===== src/rtl/instruction_fetch_if.sv =====
// Fetch-stage bus bundle: instruction memory req/ack, decode valid/ready, and
// the branch redirect coming back from decode.
interface instruction_fetch_if;
    logic        imem_req;
    logic [63:0] imem_addr;
    logic        imem_ack;
    logic [31:0] imem_rdata;
    logic [31:0] Instruction;
    logic [63:0] Address;
    logic        instr_valid;
    logic        decode_ready;
    logic        PCSrc;
    logic [63:0] BranchAddress;

    modport master (
        output imem_req, imem_addr, Instruction, Address, instr_valid,
        input  imem_ack, imem_rdata, decode_ready, PCSrc, BranchAddress
    );

    modport slave (
        input  imem_req, imem_addr, Instruction, Address, instr_valid,
        output imem_ack, imem_rdata, decode_ready, PCSrc, BranchAddress
    );
endinterface


===== src/rtl/instruction_fetch.sv =====
// Pipeline front end: owns the PC, fetches one word at a time from instruction
// memory and hands it to decode, redirecting on branch resolution.
//
// state | meaning
// IDLE  | out of reset, first request issued next edge
// FETCH | request outstanding at imem_addr (== pc)
// HOLD  | instruction presented to decode, waiting for ready
// KILL  | redirected while a request was outstanding; drain and drop its data
module instruction_fetch #(
    parameter logic [63:0] RESET_PC = 64'h0,
    parameter int unsigned PC_STEP  = 4
) (
    input  logic                         clk,
    input  logic                         reset_n,
    instruction_fetch_if.master          bus
);

    typedef enum logic [1:0] {IDLE, FETCH, HOLD, KILL} state_t;

    state_t      state;
    logic [63:0] pc;

    always_ff @(posedge clk or negedge reset_n) begin
        if (!reset_n) begin
            state           <= IDLE;
            pc              <= RESET_PC;
            bus.imem_req    <= 1'b0;
            bus.imem_addr   <= 64'h0;
            bus.Instruction <= 32'h0;
            bus.Address     <= 64'h0;
            bus.instr_valid <= 1'b0;
        end else begin
            case (state)
                IDLE: begin
                    state        <= FETCH;
                    bus.imem_req <= 1'b1;
                    if (bus.PCSrc) begin
                        pc            <= bus.BranchAddress;
                        bus.imem_addr <= bus.BranchAddress;
                    end else begin
                        bus.imem_addr <= pc;
                    end
                end
                FETCH: begin
                    if (bus.imem_ack) begin
                        if (bus.PCSrc) begin
                            // Wrong-path data: re-issue at the target without dropping req.
                            pc            <= bus.BranchAddress;
                            bus.imem_addr <= bus.BranchAddress;
                        end else begin
                            bus.Instruction <= bus.imem_rdata;
                            bus.Address     <= pc;
                            bus.instr_valid <= 1'b1;
                            pc              <= pc + 64'(PC_STEP);
                            bus.imem_req    <= 1'b0;
                            state           <= HOLD;
                        end
                    end else if (bus.PCSrc) begin
                        // Memory must see a stable request until it acks.
                        pc    <= bus.BranchAddress;
                        state <= KILL;
                    end
                end
                HOLD: begin
                    if (bus.PCSrc) begin
                        pc              <= bus.BranchAddress;
                        bus.instr_valid <= 1'b0;
                        bus.imem_req    <= 1'b1;
                        bus.imem_addr   <= bus.BranchAddress;
                        state           <= FETCH;
                    end else if (bus.decode_ready) begin
                        bus.instr_valid <= 1'b0;
                        bus.imem_req    <= 1'b1;
                        bus.imem_addr   <= pc;
                        state           <= FETCH;
                    end
                end
                KILL: begin
                    if (bus.imem_ack) begin
                        state <= FETCH;
                        if (bus.PCSrc) begin
                            pc            <= bus.BranchAddress;
                            bus.imem_addr <= bus.BranchAddress;
                        end else begin
                            bus.imem_addr <= pc;
                        end
                    end else if (bus.PCSrc) begin
                        pc <= bus.BranchAddress;
                    end
                end
                default: state <= IDLE;
            endcase
        end
    end

endmodule


===== src/flat_wrapper.sv =====
// flat-port wrapper written by rule: the top's interface ports become plain ports
module instruction_fetch_flat 
#(
    parameter logic [63:0] RESET_PC = 64'h0,
    parameter int unsigned PC_STEP  = 4
)
  (clk, reset_n, bus_imem_req, bus_imem_addr, bus_Instruction, bus_Address, bus_instr_valid, bus_imem_ack, bus_imem_rdata, bus_decode_ready, bus_PCSrc, bus_BranchAddress);
  instruction_fetch_if bus_i ();
  input  logic clk;
  input  logic reset_n;
  output wire logic [$bits(bus_i.imem_req)-1:0] bus_imem_req;
  output wire logic [$bits(bus_i.imem_addr)-1:0] bus_imem_addr;
  output wire logic [$bits(bus_i.Instruction)-1:0] bus_Instruction;
  output wire logic [$bits(bus_i.Address)-1:0] bus_Address;
  output wire logic [$bits(bus_i.instr_valid)-1:0] bus_instr_valid;
  input wire logic [$bits(bus_i.imem_ack)-1:0] bus_imem_ack;
  input wire logic [$bits(bus_i.imem_rdata)-1:0] bus_imem_rdata;
  input wire logic [$bits(bus_i.decode_ready)-1:0] bus_decode_ready;
  input wire logic [$bits(bus_i.PCSrc)-1:0] bus_PCSrc;
  input wire logic [$bits(bus_i.BranchAddress)-1:0] bus_BranchAddress;
  assign bus_imem_req = bus_i.imem_req;
  assign bus_imem_addr = bus_i.imem_addr;
  assign bus_Instruction = bus_i.Instruction;
  assign bus_Address = bus_i.Address;
  assign bus_instr_valid = bus_i.instr_valid;
  assign bus_i.imem_ack = bus_imem_ack;
  assign bus_i.imem_rdata = bus_imem_rdata;
  assign bus_i.decode_ready = bus_decode_ready;
  assign bus_i.PCSrc = bus_PCSrc;
  assign bus_i.BranchAddress = bus_BranchAddress;
  instruction_fetch #(.RESET_PC(RESET_PC), .PC_STEP(PC_STEP)) u_core (.clk(clk), .reset_n(reset_n), .bus(bus_i));
endmodule

===== config.mk =====
export PLATFORM = ihp-sg13g2
export DESIGN_NAME = instruction_fetch_flat
export DESIGN_NICKNAME = d
export VERILOG_FILES = /design/src/rtl/instruction_fetch_if.sv /design/src/rtl/instruction_fetch.sv /design/src/flat_wrapper.sv
export SDC_FILE = /design/constraint.sdc
export NUM_CORES = 1
export LEC_CHECK = 0
export BUFFER_PORTS_ARGS = -buffer_cell sg13g2_buf_4
export CAP_MARGIN = 20
export CORE_AREA = 20 20 156 294
export CTS_CLUSTER_DIAMETER = 40
export DETAILED_ROUTE_END_ITERATION = 8
export DIE_AREA = 0 0 176 314
export HOLD_SLACK_MARGIN = 0.05
export PLACE_DENSITY = 0.81
export SLEW_MARGIN = 20
export SYNTH_ARGS = -nofsm -noshare
export SYNTH_HDL_FRONTEND = slang
export SYNTH_SLANG_ARGS = --single-unit

===== constraint.sdc =====
create_clock -name clk -period 4.1 [get_ports clk]
set_input_delay 0.205 -clock clk [delete_from_list [all_inputs] [get_ports clk]]
set_output_delay 0.205 -clock clk [all_outputs]
set_load 0.02 [all_outputs]

==> impl_results.md, run 1 <==
- Reg clk slew, reported paths: 30 ps
- H-tree depth: 3
- Register-to-Register Path Depth: 7
- Final setup skew: 10.05 ps
- RSZ-0062 raised after global routing: false
- Top_reg_cell synth: dfrbpq_1
- Slowest cell on the critical path: a21oi_1
- Critical Path RT: 4260 ps
- GRT Util Overall: 10.49%
- Actual slew at the worst max-slew pin: 705.8 ps
- Gate Count Post-Synth: 934
- Setup TNS Final: 0 ps
- CP Capture Type: register
- Final hold violations: 0
- Largest net degree at the start of global routing: 9
- HP Class: primary input to register
- Syn Std Cell Area: 19960 um^2
- Post-CTS Setup Repair Bufs: 0
- Overflow after GRT: 0
- Post-route minimum period: 2132 ps
- Worst Setup SP: u_core.state[0]
- Number of DRC markers in iteration 0: 492
- CP Launch Type: register
- Hold Slack: 83.35 ps
- Rel. slew slack: 71.85%
- Synth warnings: 1
- Nets: 1352
- Max_cap viols: 0
- Drt pass-1 iters: 4
- Pwr Density: 300.3 nW/um^2
- Synthesized area per cell: 21.37 um^2
- Critical path arrival: 2300 ps
- Total CTS buffers: 41
- PortBufs: 262
- Vias in the first global route: 8379
- Netlist cell types: 32
- Initial Util: 54.76%
- Max-slew violations: 0
- Antenna violations before repair: 0
- Flops & latches, synth: 228
- Reg-to-reg setup timing slack: 1970 ps
- Hold Path Depth: 3
- Hold-fix buffers at CTS: 0
- WL per Instance: 34.61 um
- Final period util: 51.99%
- CP delay by family, top: buffers and inverters
- Placer Congestion: 0.5683
- Max-fanout violation count: 0
- CTS tree: done
- Area Overhead vs Synth: 27.85%
- Area of the core: 36460 um^2
- DR vias: 8018
- Final setup viols: 0
- CP Depth: 7
- End of the critical path: u_core.bus.imem_addr[28]
- Critical Path, Cell by Cell: buf_1 > nor4_1 > a21oi_1 > buf_1 > buf_1 > buf_1 > mux2_1
- Slowest stage delay, CP: 470 ps
- Die height: 314 um
- DRC violations left: 0
- Io pins: 263
- Max VDD drop: 3.020 mV
- First-pass GRT wire length: 65.32 mm
- DP HPWL: 34.01 mm
- Net count after synthesis: 1035
- Layout cell share with drive strength beyond 1: 24.96%
- Crit Path Max Fanout: 8
- CTS Sinks: 228
- CTS Buffer Depth: 3
- Register area share after synthesis: 55.95%
- ANT cells: 0
- FP Rows: 71
- Post-CTS sizing: 0
- Antenna Violating Nets Remaining: 0
- Cell mode on critical path: buf_1
- Total Wirelength: 43.54 mm
- Clk root buf: buf_8
- Tap Cells: 0
- CP bufs+invs: 4
- Outcome: finished, final reports clean
- Die Wd: 176 um
- Worst skew pair latency: 290 ps
- Fmax: 469.1 MHz
- Overall die area: 55260 um^2
- Via density: 6.374
- Crit Reg-Reg Startpoint: u_core.state[0]
- Kind of critical path: register to register
- Lkg Pwr: 907.5 nW
- Worst R2R End: u_core.bus.imem_addr[28]
[per-stage QoR]
stage,setup slack (ps),instance area [um^2],power [mW],utilization [%],std cells
final,1968,25520,7.664,70.00,1258
after global routing,1803,25520,7.921,70.00,1258
after CTS,1956,25520,7.709,70.00,1258
after detailed placement,1969,23730,5.658,65.08,1208
after global placement,2019,23730,5.623,65.08,1208
after floorplan,2741,19960,4.758,-,934
[cells in the mapped netlist, drive strengths merged, types with 18 or more instances]
library cell / n / area (um^2)
nor4: 26 / 293.9
o21ai: 48 / 435.5
nand4: 24 / 261.3
nand3: 32 / 290.3
buf: 94 / 807.4
mux2: 231 / 4191
xor2: 19 / 275.8
xnor2: 22 / 319.3
dfrbpq: 228 / 11170
nand2: 81 / 587.9
nor2b: 18 / 163.3
[worst reg2reg max path: cells and delay by family, from the launching register on]
kind / cells / stage delay (ps)
AOI/OAI and AO/OA: 1 / 470
buffers and inverters: 4 / 1000
DFF: 1 / 240
muxes: 1 / 220
and+or+nand+nor: 1 / 90
[placed cells by master (no fill, tap or decap), drive strengths merged, types with 5 or more instances in the layout]
| cell type | netlist | layout |
|---|---|---|
| a21oi | 7 | 7 |
| a22oi | 8 | 8 |
| and2 | 6 | 6 |
| buf | 94 | 411 |
| dfrbpq | 228 | 228 |
| inv | 9 | 16 |
| mux2 | 231 | 231 |
| nand2 | 81 | 81 |
| nand2b | 10 | 10 |
| nand3 | 32 | 32 |
| nand3b | 13 | 13 |
| nand4 | 24 | 24 |
| nor2 | 13 | 13 |
| nor2b | 18 | 18 |
| nor3 | 11 | 11 |
| nor4 | 26 | 26 |
| o21ai | 48 | 48 |
| or2 | 5 | 5 |
| or3 | 7 | 7 |
| or4 | 12 | 12 |
| xnor2 | 22 | 22 |
| xor2 | 19 | 19 |
[per-layer routing]
metal	wire (um)	global-route usage [%]	vias to the layer above
Metal3	18560	15.22	167
Metal4	1000	0.02445	0
Metal1	-	-	4120
Metal2	23980	28.22	3731
Metal5	0	0	-
[state kept, by name (all words and copies together), names as in the netlist]
register	cells
u_core.bus.Address	64
u_core.bus.Instruction	32
u_core.bus.imem_addr	64
u_core.bus.imem_req	1
u_core.bus.instr_valid	1
u_core.pc	64
u_core.state	2
[final cells by class]
type / count / area [um^2]
Fill cell: 1566 / 10940
Clock buffer: 43 / 1733
Timing Repair Buffer: 368 / 4572
Sequential cell: 228 / 11170
Inverter: 9 / 48.99
Clock inverter: 7 / 61.69
Multi-Input combinational cell: 603 / 7936
[how the worst min path moves through the flow]
stage / to / slack, ps / start
floorplan: u_core.bus.Address[0] / 300 / reset_n
global placement: u_core.bus.imem_addr[40] / 310 / u_core.bus.imem_addr[40]
detailed placement: u_core.bus.Address[10] / 310 / u_core.bus.Address[10]
CTS: u_core.pc[12] / 60 / bus_BranchAddress[12]
global route: u_core.pc[23] / 50 / bus_BranchAddress[23]
finish: u_core.pc[22] / 80 / bus_BranchAddress[22]
[kinds of logic (layout without fill, tap and decap cells)]
logic type             count (synthesis)  after routing  share of synthesized area (%)
AND/OR/NAND/NOR                      263            263                          12.49
buffers and inverters                103            427                          4.290
AO/OA/AOI/OAI                         68             68                          3.289
XOR/XNOR                              41             41                          2.981
flip-flops                           228            228                          55.95
multiplexers                         231            231                          21.00
[power by group]
group / internal (mW) / total, mW / switching [mW]
clock network: 1.36 / 2.04 / 0.679
registers: 3.73 / 4.00 / 0.275
logic: 0.911 / 1.62 / 0.711
total: 6.00 / 7.66 / 1.66
No activity file was read; power rests on OpenSTA's default activity.
==> run 2, diff against run 1 <==
--- a/config.mk
+++ b/config.mk
@@ -5,6 +5,7 @@
 export SDC_FILE = /design/constraint.sdc
 export NUM_CORES = 1
 export LEC_CHECK = 0
+export ABC_AREA = 1
 export BUFFER_PORTS_ARGS = -buffer_cell sg13g2_buf_4
 export CAP_MARGIN = 20
 export CORE_AREA = 20 20 156 294
@@ -12,7 +13,7 @@
 export DETAILED_ROUTE_END_ITERATION = 8
 export DIE_AREA = 0 0 176 314
 export HOLD_SLACK_MARGIN = 0.05
-export PLACE_DENSITY = 0.81
+export PLACE_DENSITY = 0.82
 export SLEW_MARGIN = 20
 export SYNTH_ARGS = -nofsm -noshare
 export SYNTH_HDL_FRONTEND = slang
==> constraint.sdc (replaced) <==
create_clock -name clk -period 2.1 [get_ports clk]
set_input_delay 0.105 -clock clk [delete_from_list [all_inputs] [get_ports clk]]
set_output_delay 0.105 -clock clk [all_outputs]
set_load 0.02 [all_outputs]
==> run 2 against run 1 <==
Die area unchanged. Sequential cell count stayed put. The flow now finishes with violations (negative setup slack). Clock power is 140% higher. First-iteration DRC count increased by 120%. Final area is 12% higher. Largest power group unchanged. Cell count grew 43%. Highest routed layer is now Metal5. Utilization up 8.7 points. Sequential share of layout area fell by 4.8 points. Critical path depth up 14. Setup slack worse by 2200 ps.
==> impl_results.md, run 2 <==
- Leading post-synthesis cells by cell area: dfrbpq_1 (56%), o21ai_1 (8.8%), nand2_1 (8.2%), nor2_1 (4.1%), mux2_1 (4.0%)
- Pwr Density: 692.0 nW/um^2 (+130%)
- PortBufs: 262 (unchanged)
- Post-route minimum period: 2359 ps (+227.6 ps)
- Antenna violations before repair: 0 (unchanged)
- Largest regs: u_core.bus.Address (64), u_core.bus.imem_addr (64), u_core.pc (64)
- GRT Util Overall: 13.91% (+3.4 points)
- Finished Core Util: 78.66% (+8.7 points)
- Gate Count Post-Synth: 1250 (+34%)
- Reg clk slew, reported paths: 30 ps (about the same)
- FP Rows: 71 (unchanged)
- Area Overhead vs Synth: 43.35%
- Violated checks: negative setup slack
- WL per Instance: 33.58 um (-3.0%)
- Net count after synthesis: 1351 (+31%)
- Layout Cells excl Fill: 1796 (+43%)
- Worst skew pair latency: 310 ps (+20 ps)
- DR vias: 11940 (+49%)
- Synthesized area per cell: 16.00 um^2 (-25%)
- RSZ-0062 raised after global routing: true
- Lkg Pwr: 787.2 nW (-13%)
- CTS Buffer Depth: 3 (unchanged)
- Actual slew at the worst max-slew pin: 498.7 ps (-207.1 ps)
- Die height: 314 um (unchanged)
- Worst setup margin: -259.4 ps (-2228 ps)
- Flops & latches, synth: 228 (unchanged)
- Antenna Violating Nets Remaining: 0 (unchanged)
- Final period util: 112.4% (+60 points)
- Rel. slew slack: 80.11% (+8.3 points)
- CTS tree: done
- Placer Congestion: 0.5490 (-3.4%)
- Netlist cell types: 28 (-13%)
- Initial Util: 54.87% (+0.12 points)
- Total CTS buffers: 42 (+2.4%)
- Nets: 1883 (+39%)
- Total Wirelength: 60.32 mm (+39%)
- HP Class: primary input to register
- Top_reg_cell synth: dfrbpq_1
- Via density: 6.648 (+4.3%)
- Max-slew violations: 0 (unchanged)
- Fmax: 423.8 MHz (-9.6%)
- Metal3 WL: 22.86 mm (+23%)
- Final setup viols: 28 (+28)
- Critical Path RT: 2290 ps (-1970 ps)
- Critical path arrival: 2550 ps (+250 ps)
- Metal4 wire length: 6.738 mm (+570%)
- Placed cell count: 1626 (+35%)
- Commonest cells after routing, fill and taps aside: buf_4 (265), dfrbpq_1 (226), nand2_1 (214), o21ai_1 (195), buf_1 (192)
- Outcome: finished, violations left
- ANT cells: 0 (unchanged)
- CP Launch Type: register
- Tap Cells: 0 (unchanged)
- Commonest non-fill, non-tap cell in the layout: buf_4
- Drt pass-1 iters: 5 (+1)
- DRC violations left: 0 (unchanged)
- Layout cell share with drive strength beyond 1: 22.33% (-2.6 points)
- Uppermost layer routed: Metal5
- Syn Std Cell Area: 20010 um^2 (+0.22%)
- Clk root buf: buf_8
- Final hold violations: 0 (unchanged)
- Register-to-Register Path Depth: 21 (+14)
- Yosys top cell area share: 55.84% (-0.12 points)
- Largest net degree at the start of global routing: 9 (unchanged)
- Number of DRC markers in iteration 0: 1074 (+120%)
- Max-fanout violation count: 0 (unchanged)
- Fill count: 1286 (-18%)
- CP Capture Type: register
- Fin area: 28680 um^2 (+12%)
- Hold Slack: 77.84 ps (-5.507 ps)
- Max_cap viols: 0 (unchanged)
- Vias in the first global route: 11267 (+34%)
- First-pass GRT wire length: 86.64 mm (+33%)
- Area of the core: 36460 um^2 (unchanged)
- Commonest cells in the netlist: dfrbpq_1 (228), nand2_1 (227), o21ai_1 (195)
- H-tree depth: 3 (unchanged)
- Final setup skew: 13.39 ps (+3.343 ps)
- Crit Path Max Fanout: 3 (-5)
- DP HPWL: 39.28 mm (+15%)
- Overflow after GRT: 0 (unchanged)
- CTS Sinks: 228 (unchanged)
- Io pins: 263 (unchanged)
- Yosys top cell by area: dfrbpq_1
- Register area share after synthesis: 55.84% (-0.12 points)
- Die Wd: 176 um (unchanged)
- Overall die area: 55260 um^2 (unchanged)
- Synth warnings: 1 (unchanged)
- Most common cell in the netlist: dfrbpq_1
- Hold Path Depth: 5 (+2)
- WL Metal2: 30.69 mm (+28%)
- Kind of critical path: register to register
- Placed cell area: 24610 um^2 (+3.7%)
- Max VDD drop: 13.52 mV (+350%)
run 2: path summary, 6_finish.rpt:
path,from,to,slack (ps)
max in group asynchronous,reset_n,u_core.pc[42],890
hold reg to reg,u_core.pc[63],u_core.pc[63],270
hold / removal,bus_BranchAddress[20],u_core.bus.imem_addr[20],80
setup / recovery,u_core.pc[3],u_core.pc[39],-260
setup reg to reg,u_core.pc[3],u_core.pc[39],-260
min in group asynchronous,reset_n,u_core.bus.imem_addr[20],410
run 2: what timing repair did:
item | CTS | global route
setup endpoints to repair | 26 | 42
setup buffers | 28 | 21
hold buffers | 83 | 2
pin swaps | 7 | 19
gates resized for setup | 15 | 49
hold endpoints to repair | 97 | 2
cloned | 0 | 0
run 2: layer usage:
metal / vias to the layer above / track usage [%]
Metal1: 5464 / -
Metal2: 5604 / 39.36
Metal3: 866 / 17.73
Metal4: 6 / 1.263
Metal5: - / 0
run 2: area by class of cell:
type / count / area [um^2] / area share [%]
Clock buffer: 53 / 2165 / 7.548
Clock inverter: 5 / 39.92 / 0.1392
Multi-Input combinational cell: 834 / 7728 / 26.95
Sequential cell: 228 / 11170 / 38.96
Inverter: 112 / 658.6 / 2.297
Timing Repair Buffer: 564 / 6915 / 24.11
run 2: cell families after synthesis:
logic type	after synthesis	share of synthesized area (%)
DFF	228	55.84
AOI/OAI and AO/OA	312	14.83
buffers and inverters	188	6.195
muxes	44	3.991
and+or+nand+nor	476	19.00
xor gates and xnor gates	2	0.1451
run 2: power breakdown:
group	total [mW]	switching, mW	internal (mW)
logic	5.95	3.36	2.59
clock network	4.80	1.51	3.29
registers	9.10	0.815	8.28
run 2: worst max-delay path: stages, from the launching register on:
cell and delay, ps:
dfrbpq_2 190, nand2_2 60, nor3_2 120, nand4_1 110, buf_2 120, nor3_2 90
nand4_1 160, nor3_2 130, nand4_1 110, buf_2 110, nor3_2 90, buf_2 110
buf_8 80, inv_8 20, nor2_2 70, inv_2 60, nor3_2 140, inv_2 80
buf_8 90, o21ai_1 120, nand2_1 120, nand2_1 60
run 2: through the flow:
| stage | setup WS, ps | TNS (ps) | total power, mW |
|---|---|---|---|
| floorplan | -136.0 | -977.2 | 11.61 |
| global placement | -119.6 | -1078 | 14.41 |
| detailed placement | -261.3 | -3342 | 14.60 |
| CTS | -204.1 | -3531 | 19.56 |
| global route | -481.7 | -10270 | 20.53 |
| finish | -259.4 | -3913 | 19.85 |
